--- src/rtl/tbird_seq_lights.sv ---
// -----------------------------------------------------------------------------
// tbird_seq_lights
//   Parametrised T-Bird style tail-light sequencer. Animates LAMPS lamps per
//   side for left/right turn requests (lamps fill outward one step at a time)
//   and flashes both sides together for a hazard request. The animation step
//   rate comes from an internal prescaler running on the system clock.
//
//   Optional feature (macro TBIRD_BRAKE_EN): adds brake_i. While braking,
//   every lamp on a side that the current state is not animating is lit.
//
// Parameters
//   LAMPS  lamps per side (2..16)
//   DIV    clocks per animation step (1..65535), 1 = step every clock
//
// Ports
//   clk_i          system clock, rising edge
//   clear_n_i      synchronous active-low reset
//   left_i         left-turn request (level)
//   right_i        right-turn request (level)
//   hazard_i       hazard request (level)
//   brake_i        brake request (level, TBIRD_BRAKE_EN builds only)
//   left_lamps_o   left lamps, bit0 innermost
//   right_lamps_o  right lamps, bit0 innermost
//   busy_o         high whenever the sequencer is not idle
// -----------------------------------------------------------------------------
module tbird_seq_lights #(
  parameter int unsigned LAMPS = 3,
  parameter int unsigned DIV   = 1
) (
  input  logic             clk_i,
  input  logic             clear_n_i,
  input  logic             left_i,
  input  logic             right_i,
  input  logic             hazard_i,
`ifdef TBIRD_BRAKE_EN
  input  logic             brake_i,
`endif
  output logic [LAMPS-1:0] left_lamps_o,
  output logic [LAMPS-1:0] right_lamps_o,
  output logic             busy_o
);

  localparam int unsigned PW = (DIV > 1) ? $clog2(DIV) : 1;
  localparam int unsigned SW = $clog2(LAMPS + 1);

  localparam logic [PW-1:0] PRESC_LAST = PW'(DIV - 1);
  localparam logic [SW-1:0] STEP_LAST  = SW'(LAMPS);
  localparam logic [SW-1:0] STEP_FIRST = SW'(1);

  typedef enum logic [1:0] {
    ST_IDLE  = 2'd0,
    ST_LEFT  = 2'd1,
    ST_RIGHT = 2'd2,
    ST_HAZ   = 2'd3
  } state_e;

  // State is the animation mode plus the current step k of L(k)/R(k).
  state_e            state_q, state_d;
  logic [SW-1:0]     step_q, step_d;
  logic [PW-1:0]     presc_q, presc_d;
  logic [LAMPS-1:0]  left_lamps_q, left_lamps_d;
  logic [LAMPS-1:0]  right_lamps_q, right_lamps_d;
  logic              busy_q, busy_d;

  logic              tick;
  logic              haz_req;
  logic              brake_w;

`ifdef TBIRD_BRAKE_EN
  assign brake_w = brake_i;
`else
  assign brake_w = 1'b0;
`endif

  // Both sides requested together is treated as a hazard.
  assign haz_req = hazard_i | (left_i & right_i);

  // With DIV=1 the prescaler is stuck at 0 and the tick is permanently high.
  assign tick = (presc_q == PRESC_LAST);

  // Low k bits set: the fill pattern for step k.
  function automatic logic [LAMPS-1:0] fill_mask(input logic [SW-1:0] k);
    logic [LAMPS-1:0] m;
    m = '0;
    for (int i = 0; i < int'(LAMPS); i++) begin
      m[i] = (SW'(i) < k);
    end
    return m;
  endfunction

  // State, prescaler and output registers.
  always_ff @(posedge clk_i) begin
    if (!clear_n_i) begin
      state_q       <= ST_IDLE;
      step_q        <= '0;
      presc_q       <= '0;
      left_lamps_q  <= '0;
      right_lamps_q <= '0;
      busy_q        <= 1'b0;
    end else begin
      state_q       <= state_d;
      step_q        <= step_d;
      presc_q       <= presc_d;
      left_lamps_q  <= left_lamps_d;
      right_lamps_q <= right_lamps_d;
      busy_q        <= busy_d;
    end
  end

  // Next state, prescaler and lamp decode of the next state.
  always_comb begin
    state_d       = state_q;
    step_d        = step_q;
    presc_d       = '0;
    left_lamps_d  = '0;
    right_lamps_d = '0;
    busy_d        = 1'b0;

    // Prescaler only runs while animating; it wraps on the tick.
    if (state_q != ST_IDLE && !tick) begin
      presc_d = presc_q + PW'(1);
    end

    unique case (state_q)
      ST_IDLE: begin
        if (haz_req) begin
          state_d = ST_HAZ;
          step_d  = '0;
        end else if (left_i) begin
          state_d = ST_LEFT;
          step_d  = STEP_FIRST;
        end else if (right_i) begin
          state_d = ST_RIGHT;
          step_d  = STEP_FIRST;
        end
      end
      ST_LEFT, ST_RIGHT: begin
        // A running sequence ignores turn requests; only hazard preempts.
        if (tick) begin
          if (haz_req) begin
            state_d = ST_HAZ;
            step_d  = '0;
          end else if (step_q == STEP_LAST) begin
            state_d = ST_IDLE;
            step_d  = '0;
          end else begin
            step_d = step_q + SW'(1);
          end
        end
      end
      ST_HAZ: begin
        // Always drop back to idle so a held hazard flashes on/off.
        if (tick) begin
          state_d = ST_IDLE;
          step_d  = '0;
        end
      end
      default: begin
        state_d = ST_IDLE;
        step_d  = '0;
      end
    endcase

    unique case (state_d)
      ST_IDLE: begin
        left_lamps_d  = {LAMPS{brake_w}};
        right_lamps_d = {LAMPS{brake_w}};
      end
      ST_LEFT: begin
        left_lamps_d  = fill_mask(step_d);
        right_lamps_d = {LAMPS{brake_w}};
      end
      ST_RIGHT: begin
        left_lamps_d  = {LAMPS{brake_w}};
        right_lamps_d = fill_mask(step_d);
      end
      ST_HAZ: begin
        left_lamps_d  = '1;
        right_lamps_d = '1;
      end
      default: begin
        left_lamps_d  = '0;
        right_lamps_d = '0;
      end
    endcase

    busy_d = (state_d != ST_IDLE);
  end

  assign left_lamps_o  = left_lamps_q;
  assign right_lamps_o = right_lamps_q;
  assign busy_o        = busy_q;

endmodule

--- config.mk ---
export PLATFORM = asap7
export DESIGN_NAME = tbird_seq_lights
export DESIGN_NICKNAME = d
export VERILOG_FILES = /design/src/rtl/tbird_seq_lights.sv
export SDC_FILE = /design/constraint.sdc
export NUM_CORES = 1
export LEC_CHECK = 0
export BUFFER_PORTS_ARGS = -buffer_cell BUFx2_ASAP7_75t_R
export CORE_MARGIN = 1.2
export CORE_UTILIZATION = 40
export CORNER = WC
export DETAILED_ROUTE_END_ITERATION = 8
export GPL_ROUTABILITY_DRIVEN = 1
export GPL_TIMING_DRIVEN = 0
export PLACE_DENSITY = 0.73
export RECOVER_POWER = 50
export SETUP_SLACK_MARGIN = 10.0
export SYNTH_ARGS = -nofsm -noshare
export SYNTH_HDL_FRONTEND = slang
export SYNTH_SLANG_ARGS = --single-unit
--- constraint.sdc ---
# times in ps, capacitances in fF
create_clock -name clk_i -period 890 [get_ports clk_i]
set_input_delay 133.5 -clock clk_i [delete_from_list [all_inputs] [get_ports clk_i]]
set_output_delay 133.5 -clock clk_i [all_outputs]
set_load 1 [all_outputs]
==> reports/results.ini, run 1 <==
[outcome]
outcome = complete, no violations

[floorplan]
die_w_um = 7.06
start_util_pct = 43.9
rows = 16
die_h_um = 7.06
io_pins = 12
die-area_sq_um = 49.9
core-area_sq_um = 19.8

[pwr]
powerDensity_mw_per_mm2 = 3550
leakagePower_nw = 120
internal-power_uw = 27.4
p_switching_uw = 10.7
power_frac_seq_pct = 43.8
p_comb_share_pct = 34.3
ir_drop_v = 0.000915
pwr-share-clk_pct = 22.0
switching_share_pct = 28.0

[clock_network]
clock_path_buffers = 2
cts_made_buffers = 3
cts_resized = 0
htreeDepth = 1
cts_sinks = 12
cts_tree = built
root_buffer = BUFx2
clkLatencyLatePin_ps = 61
clkTransAtPathRegs_ps = 37
cts_setup_buffers = 0
cts_hold_buf = 0

[global_route]
grt_pass1_wl_um = 217
grt_pass1_vias = 544
grt_usage_pct = 3.58
gr-total-overflow = 0
grt_max_degree = 9

[routing]
dr.first_iter.drc_count = 9
wl_m2_um = 44
drc_errors = 0
viasPerCell = 4.76
route.m3.wl_um = 59
vias = 533
dr.pass1.iters = 2
wl_m4_um = 12
postRouteAntennaNets = 0
avgRoutedWirePerCell_um = 1.09
postRouteWirelength_um = 122

[synthesis]
synth_nets = 70
syn_avg_cell_area_sq_um = 0.134
syn_inst = 65
synth_seq_cells = 12
syn_area_sq_um = 8.70
seq_area_frac_synth_pct = 40.2
ys_types = 22
ys_warn_count = 1

[timing]
finalHoldViolations = 0
slew_violations = 0
max_slew_margin_pct = 76.7
tns_ps = 0
worst_pin_slew_ps = 74.6
fin_crit_sh_pct = 41.6
final-setup-viol-count = 0
min_period_ps = 370
fin_worst_skew_ps = 5.72
max_freq_ghz = 2.70
rsz0062_at_grt = false

[worst_setup_path]
r2r_cells = 6
reg2reg_from = state_q[0]$_SDFF_PN0_
cp-end-kind = flip-flop
path_class = reg -> reg
cp.arrival_ps = 415
path_max_fanout = 7
reg2reg_to = left_lamps_o[0]$_SDFF_PN0_
reg2reg_slack_ps = 520
crit_path_start_kind = flip-flop
cp.required_ps = 935

[finish]
finish.utilization_pct = 54.3
antenna_cells = 0
syn_to_final_growth_pct = 23.8
fin_nets = 86
drive_gt1_share_pct = 45.0

[hold_path]
min_from = clear_n_i
whs_endpoint = step_q[0]$_SDFF_PN0_
min-delay-path-class = in -> reg
min_path_cells = 3

[run]
maxCapViolCount = 0

[place]
io_buffers = 11
hpwl_um = 101
place.gp.congestion = 0.456

-- power by group through the flow --
stage          clock (mW)  combinational [mW]  sequential [mW]
2_1_floorplan           0              0.0104           0.0172
3_3_place_gp            0              0.0131           0.0172
4_1_cts           0.00849              0.0132           0.0167
6_report          0.00840              0.0131           0.0167
5_1_grt           0.00889              0.0139           0.0168
3_5_place_dp            0              0.0132           0.0172
-- routing by layer --
metal / GRT usage [%] / vias up / part of all wire, %
M1: - / 239 / -
M2: 5.83 / 258 / 36
M5: 2.05 / 0 / 4.1
M4: 2.33 / 7 / 9.8
M6: 0 / 0 / 0
M7: 0 / - / 0
M3: 7.41 / 29 / 48
-- worst max-delay path by stage --
stage	startpoint	end	cells after the start
2_1_floorplan	hazard_i	left_lamps_o[0]$_SDFF_PN0_	5
3_3_place_gp	right_i	left_lamps_o[0]$_SDFF_PN0_	6
3_5_place_dp	right_i	left_lamps_o[0]$_SDFF_PN0_	6
4_1_cts	state_q[0]$_SDFF_PN0_	left_lamps_o[0]$_SDFF_PN0_	6
5_1_grt	state_q[0]$_SDFF_PN0_	right_lamps_o[0]$_SDFF_PN0_	6
6_report	state_q[0]$_SDFF_PN0_	left_lamps_o[0]$_SDFF_PN0_	6
-- synthesized netlist by cell type --
master | instances | area [sq um]
AND2x4 | 1 | 0.146
AO211x2 | 1 | 0.233
AND2x2 | 3 | 0.262
NOR2x1 | 4 | 0.350
AO21x1 | 3 | 0.262
NAND2x1 | 3 | 0.262
INVx1 | 12 | 0.525
TIELOx1 | 1 | 0.0437
AO32x1 | 1 | 0.117
OA211x2 | 2 | 0.233
OR4x1 | 2 | 0.204
BUFx12f | 1 | 0.262
OA21x2 | 8 | 0.816
AO221x1 | 1 | 0.146
XNOR2x1 | 1 | 0.175
OAI21x1 | 3 | 0.350
OR2x2 | 2 | 0.175
DFFHQNx1 | 12 | 3.50
AOI21x1 | 1 | 0.117
BUFx6f | 1 | 0.146
OA31x2 | 1 | 0.219
XOR2x2 | 1 | 0.160
-- state kept, by name, summed over array words and instances (netlist names) --
| register | cells |
|---|---|
| busy_o | 1 |
| left_lamps_o | 3 |
| presc_q | 1 |
| right_lamps_o | 3 |
| state_q | 2 |
| step_q | 2 |
-- critical path, cell delays in order, from the launching register on --
cell and delay [ps]:
DFFHQNx1 94, BUFx12f 38, XNOR2x1 35, OR4x1 61
OA211x2 68, NAND2x1 25, OA21x2 33
-- final cells by class --
cell class | count | area [sq um]
flip-flops and latches | 12 | 3.50
inverters | 12 | 0.525
well taps | 32 | 0.933
plain buffers | 2 | 0.408
clock buffers | 4 | 0.335
multi-input cells | 38 | 4.23
tie cells | 1 | 0.0437
repair buffers | 11 | 0.802
fillers | 108 | 9.05
-- cells in the final DEF (no fill, tap or decap) --
cell,instances
XNOR2x1,1
AO21x1,3
AO32x1,1
XOR2x2,1
BUFx12f,1
AND2x2,3
AOI21x1,1
OA31x2,1
DFFHQNx1,12
OA211x2,2
INVx1,12
OAI21x1,3
NOR2x1,4
TIELOx1,1
BUFx2,14
BUFx4f,1
AO221x1,1
NAND2x1,3
BUFx6f,1
OA21x2,8
OR2x2,2
AND2x4,1
AO211x2,1
OR4x1,2
-- logic make-up after synthesis --
group                     share of synthesized area [%]
AOI/OAI and AO/OA                                  28.6
buffers and inverters                              10.7
other                                             0.503
DFF                                                40.2
and+or+nand+nor                                    16.1
xor gates and xnor gates                           3.85
-- through the flow --
stage	cell area, sq um	total power [mW]	setup slack, ps	instances	hold slack [ps]
5_1_grt	10.8	0.0396	510	112	105
3_3_place_gp	10.4	0.0303	466	108	144
4_1_cts	10.8	0.0385	521	112	107
3_5_place_dp	10.4	0.0304	462	108	146
2_1_floorplan	8.70	0.0276	510	65	134
6_report	10.8	0.0382	520	112	108
(Power assumes the default switching activity.)
==> run 2, diff against run 1 <==
- PLACE_DENSITY: 0.73 -> 0.75
- clock period: 890 -> 310 ps (I/O delays scaled with it)
==> run 2 against run 1 <==
Against the previous run:
- the flow now finishes with violations (negative setup slack)
- setup slack got worse by 570 ps
- sequential power rose to 2.9 times the previous value
- via count rose by 3.9%
- die area did not move
- clock power rose to 2.9 times the previous value
- largest power group unchanged
- highest routed layer unchanged
==> reports/results.ini, run 2 (synthesis gave the netlist of run 1 again) <==
[outcome]
outcome = complete, but fails checks
violations = negative setup slack

[worst_setup_path]
cp.arrival_ps = 404
path_class = reg -> reg
cp-end-kind = flip-flop
path_max_fanout = 5
crit_path_start_kind = flip-flop
cp.required_ps = 353

[pwr]
power.total_uw = 114
powerDensity_mw_per_mm2 = 10200
ir_drop_v = 0.00294
leakagePower_nw = 124

[timing]
worst_pin_slew_ps = 71.2
fin_hold_ws_ps = 18.9
fin_worst_skew_ps = 4.14
fin_crit_sh_pct = 116
tns_ps = -340
finalHoldViolations = 0
max_freq_ghz = 2.77
max_slew_margin_pct = 77.7
min_period_ps = 361
fin_ws_ps = -51.0
final-setup-viol-count = 9
slew_violations = 0
rsz0062_at_grt = true

[finish]
drive_gt1_share_pct = 48.2
antenna_cells = 0
final_cell_mix = 17 x BUFx2, 12 x INVx1, 12 x DFFHQNx1, 8 x OA21x2, 4 x NOR2x1
stdcell_area_sq_um = 11.1
finish.utilization_pct = 56.2
layout_commonest_cell = BUFx2
final_cells = 117
syn_to_final_growth_pct = 28.0
fin_nets = 91

[global_route]
grt_pass1_wl_um = 217
grt_pass1_vias = 534
gr-total-overflow = 0
grt_max_degree = 9
grt_usage_pct = 3.50

[floorplan]
die_w_um = 7.06
io_pins = 12
die_h_um = 7.06
core-area_sq_um = 19.8
rows = 16
die-area_sq_um = 49.9
start_util_pct = 43.9

[routing]
wl_m4_um = 12
postRouteWirelength_um = 127
drc_errors = 0
route.m3.wl_um = 62
dr.first_iter.drc_count = 8
avgRoutedWirePerCell_um = 1.09
postRouteAntennaNets = 0
wl_m2_um = 46
viasPerCell = 4.74
vias = 554
dr.pass1.iters = 2

[clock_network]
clkTransAtPathRegs_ps = 34
cts_made_buffers = 3
clkLatencyLatePin_ps = 60
cts_sinks = 12
cts_resized = 0
clock_path_buffers = 2
cts_tree = built
root_buffer = BUFx2
htreeDepth = 1
cts_hold_buf = 0

[place]
place.gp.congestion = 0.455
hpwl_um = 104
place_ws_ps = -59.6
io_buffers = 11
dp_cells = 108
placed_cell_area_sq_um = 10.4

[hold_path]
min-delay-path-class = in -> reg

[run]
maxCapViolCount = 0

-- run 2: power by group --
group | total, mW | internal [mW] | switching, mW | leakage, nW
logic | 0.0420 | 0.0243 | 0.0176 | 85.5
registers | 0.0477 | 0.0454 | 0.00229 | 34.1
clock network | 0.0242 | 0.0123 | 0.0119 | 4.71
total | 0.114 | 0.0820 | 0.0317 | 124
-- run 2: final cells by class --
class,instances,area [sq um]
Inverter,12,0.525
Multi-Input combinational cell,38,4.23
Sequential cell,12,3.50
Fill cell,112,8.69
Tap cell,32,0.933
Timing Repair Buffer,16,1.20
Tie cell,1,0.0437
Clock buffer,4,0.335
Buffer,2,0.379
-- run 2: layer usage --
metal / GRT usage, % / up-vias / share of wire, %
M2: 6.49 / 272 / 36
M6: 0 / 0 / 0
M7: 0 / - / 0
M1: - / 249 / -
M3: 6.83 / 25 / 49
M4: 1.83 / 8 / 9.4
M5: 2.05 / 0 / 4.7
-- run 2: path summary, 6_finish.rpt --
check                             start                     endpoint  slack, ps  depth (start not counted)
hold / removal                clear_n_i         step_q[0]$_SDFF_PN0_         19                          3
hold reg to reg    step_q[1]$_SDFF_PN0_         step_q[1]$_SDFF_PN0_        148                          3
setup / recovery  state_q[0]$_SDFF_PN0_  right_lamps_o[0]$_SDFF_PN0_        -51                          6
setup reg to reg  state_q[0]$_SDFF_PN0_  right_lamps_o[0]$_SDFF_PN0_        -51                          6
-- run 2: worst max-delay path, stage by stage (launching register included) --
cell and delay, ps:
DFFHQNx1 84, BUFx12 46, XNOR2x1 34, OR4x1 52, OA211x2 66, NAND2x1 25, OA21x2 35
-- run 2: repair_timing --
action	4_1_cts	5_1_grt
endpoints found under the setup margin	9	11
pin swaps	4	5
setup buffers	4	1
==> run 3, diff against run 2 <==
- PLACE_DENSITY: 0.75 -> not set
- PLACE_DENSITY_LB_ADDON: not set -> 0.15
==> run 3 against run 2 <==
Against the previous run:
- the run still ends with negative setup slack unresolved
- via count fell by 1.1%
- final cell count fell by 0.85%
- non-clock buffer count fell by 1
- sequential share of layout area fell by 0.16 points
- routed wire length fell by 1.6%
- clock skew fell by 0.28 ps
- final area rose by 0.52%
- clock power barely moved
- flip-flop and latch count did not move
==> reports/results.ini, run 3 (synthesis gave the netlist of run 1 again) <==
[clock_network]
cts_sinks = 12
clock_path_buffers = 2
htreeDepth = 1
clkLatencyLatePin_ps = 59
clkTransAtPathRegs_ps = 34
root_buffer = BUFx2
cts_tree = built
cts_made_buffers = 3

[global_route]
grt_max_degree = 9
grt_pass1_vias = 531
grt_usage_pct = 3.37
gr-total-overflow = 0
grt_pass1_wl_um = 213

[routing]
dr.max_layer_used = M5
postRouteWirelength_um = 125
viasPerCell = 4.72
vias = 548
dr.first_iter.drc_count = 9
drc_errors = 0
dr.pass1.iters = 5
wl_m4_um = 7
postRouteAntennaNets = 0
route.m3.wl_um = 52
avgRoutedWirePerCell_um = 1.08
wl_m2_um = 56

[timing]
slew_violations = 0
final-setup-viol-count = 9
fin_hold_ws_ps = 19.5
rsz0062_at_grt = true
fin_ws_ps = -50.3
max_freq_ghz = 2.78
tns_ps = -330
max_slew_margin_pct = 77.4
finalHoldViolations = 0
worst_pin_slew_ps = 72.3
min_period_ps = 360
fin_crit_sh_pct = 116
fin_worst_skew_ps = 3.86

[finish]
final_cells = 116
stdcell_area_sq_um = 11.2
fin_nets = 90
final_cell_mix = 16 x BUFx2, 12 x DFFHQNx1, 11 x INVx1, 8 x OA21x2, 4 x NOR2x1
syn_to_final_growth_pct = 28.6
layout_commonest_cell = BUFx2
drive_gt1_share_pct = 48.8
antenna_cells = 0

[worst_setup_path]
path_max_fanout = 4
cp-end-kind = flip-flop
path_buf_inv = 1
cp.required_ps = 351
cp_slowest_cell = DFFHQNx1
crit_path_start_kind = flip-flop
path_class = reg -> reg
max_stage_delay_ps = 85
crit_path_cell_trace = BUFx12 > XNOR2x1 > OR4x1 > OA211x2 > NAND2x1 > OA21x2
crit_family = compound AO/OA/AOI/OAI gates
cp.arrival_ps = 402

[pwr]
leakagePower_nw = 127
powerDensity_mw_per_mm2 = 10200
power_frac_seq_pct = 42.0
p_switching_uw = 31.4
pwr-share-clk_pct = 21.0
p_comb_share_pct = 37.0
switching_share_pct = 27.6
internal-power_uw = 82.1
ir_drop_v = 0.00351

[floorplan]
die_w_um = 7.06
die_h_um = 7.06
die-area_sq_um = 49.9
io_pins = 12
rows = 16
start_util_pct = 43.9
core-area_sq_um = 19.8

[hold_path]
min-delay-path-class = in -> reg

[place]
place_ws_ps = -56.3
hpwl_um = 103
place.gp.congestion = 0.451
placed_cell_area_sq_um = 10.4
io_buffers = 11
dp_cells = 108

[outcome]
outcome = complete, but fails checks
violations = negative setup slack

[run]
maxCapViolCount = 0

run 3: timing repair:
action,in CTS,in global routing
gates resized for setup,0,2
hold buffers,0,0
pin swaps,6,4
setup endpoints to repair,9,11
setup buffers,4,0
run 3: area by class of cell:
type | count | area, sq um
well taps | 32 | 0.933
repair buffers | 15 | 1.18
clock buffers | 4 | 0.335
tie cells | 1 | 0.0437
multi-input cells | 38 | 4.29
flip-flops and latches | 12 | 3.50
inverters | 12 | 0.539
fillers | 107 | 8.63
plain buffers | 2 | 0.379
run 3: path summary, 6_finish.rpt:
path	startpoint	endpoint	slack (ps)	cells after the start
worst min register to register	step_q[1]$_SDFF_PN0_	step_q[1]$_SDFF_PN0_	149	3
worst min-delay path	clear_n_i	step_q[0]$_SDFF_PN0_	19	3
worst max-delay path	state_q[0]$_SDFF_PN0_	right_lamps_o[0]$_SDFF_PN0_	-50	6
worst max register to register	state_q[0]$_SDFF_PN0_	right_lamps_o[0]$_SDFF_PN0_	-50	6
run 3: routing by layer:
layer	vias up	GRT usage [%]
M1	248	-
M2	269	7.74
M3	23	5.62
M4	8	1.42
M5	0	1.88
M6	0	0
M7	-	0
run 3: worst min-delay path: cells and delay by family:
kind | cells | cell delay, ps
buffers and inverters | 2 | 43
AND/OR/NAND/NOR | 1 | 12
run 3: metrics by stage:
stage | power (mW) | utilization [%]
3_5_place_dp | 0.0869 | 52.5
2_1_floorplan | 0.0788 | -
5_1_grt | 0.118 | 56.5
3_3_place_gp | 0.0867 | 52.5
4_1_cts | 0.114 | 56.1
6_report | 0.114 | 56.5
run 3: power groups by stage:
stage               Sequential (mW)  Combinational, mW  Clock, mW
floorplan                    0.0490             0.0299          0
global placement             0.0491             0.0376          0
detailed placement           0.0492             0.0377          0
CTS                          0.0477             0.0418     0.0245
global route                 0.0480             0.0446     0.0255
finish                       0.0477             0.0421     0.0239
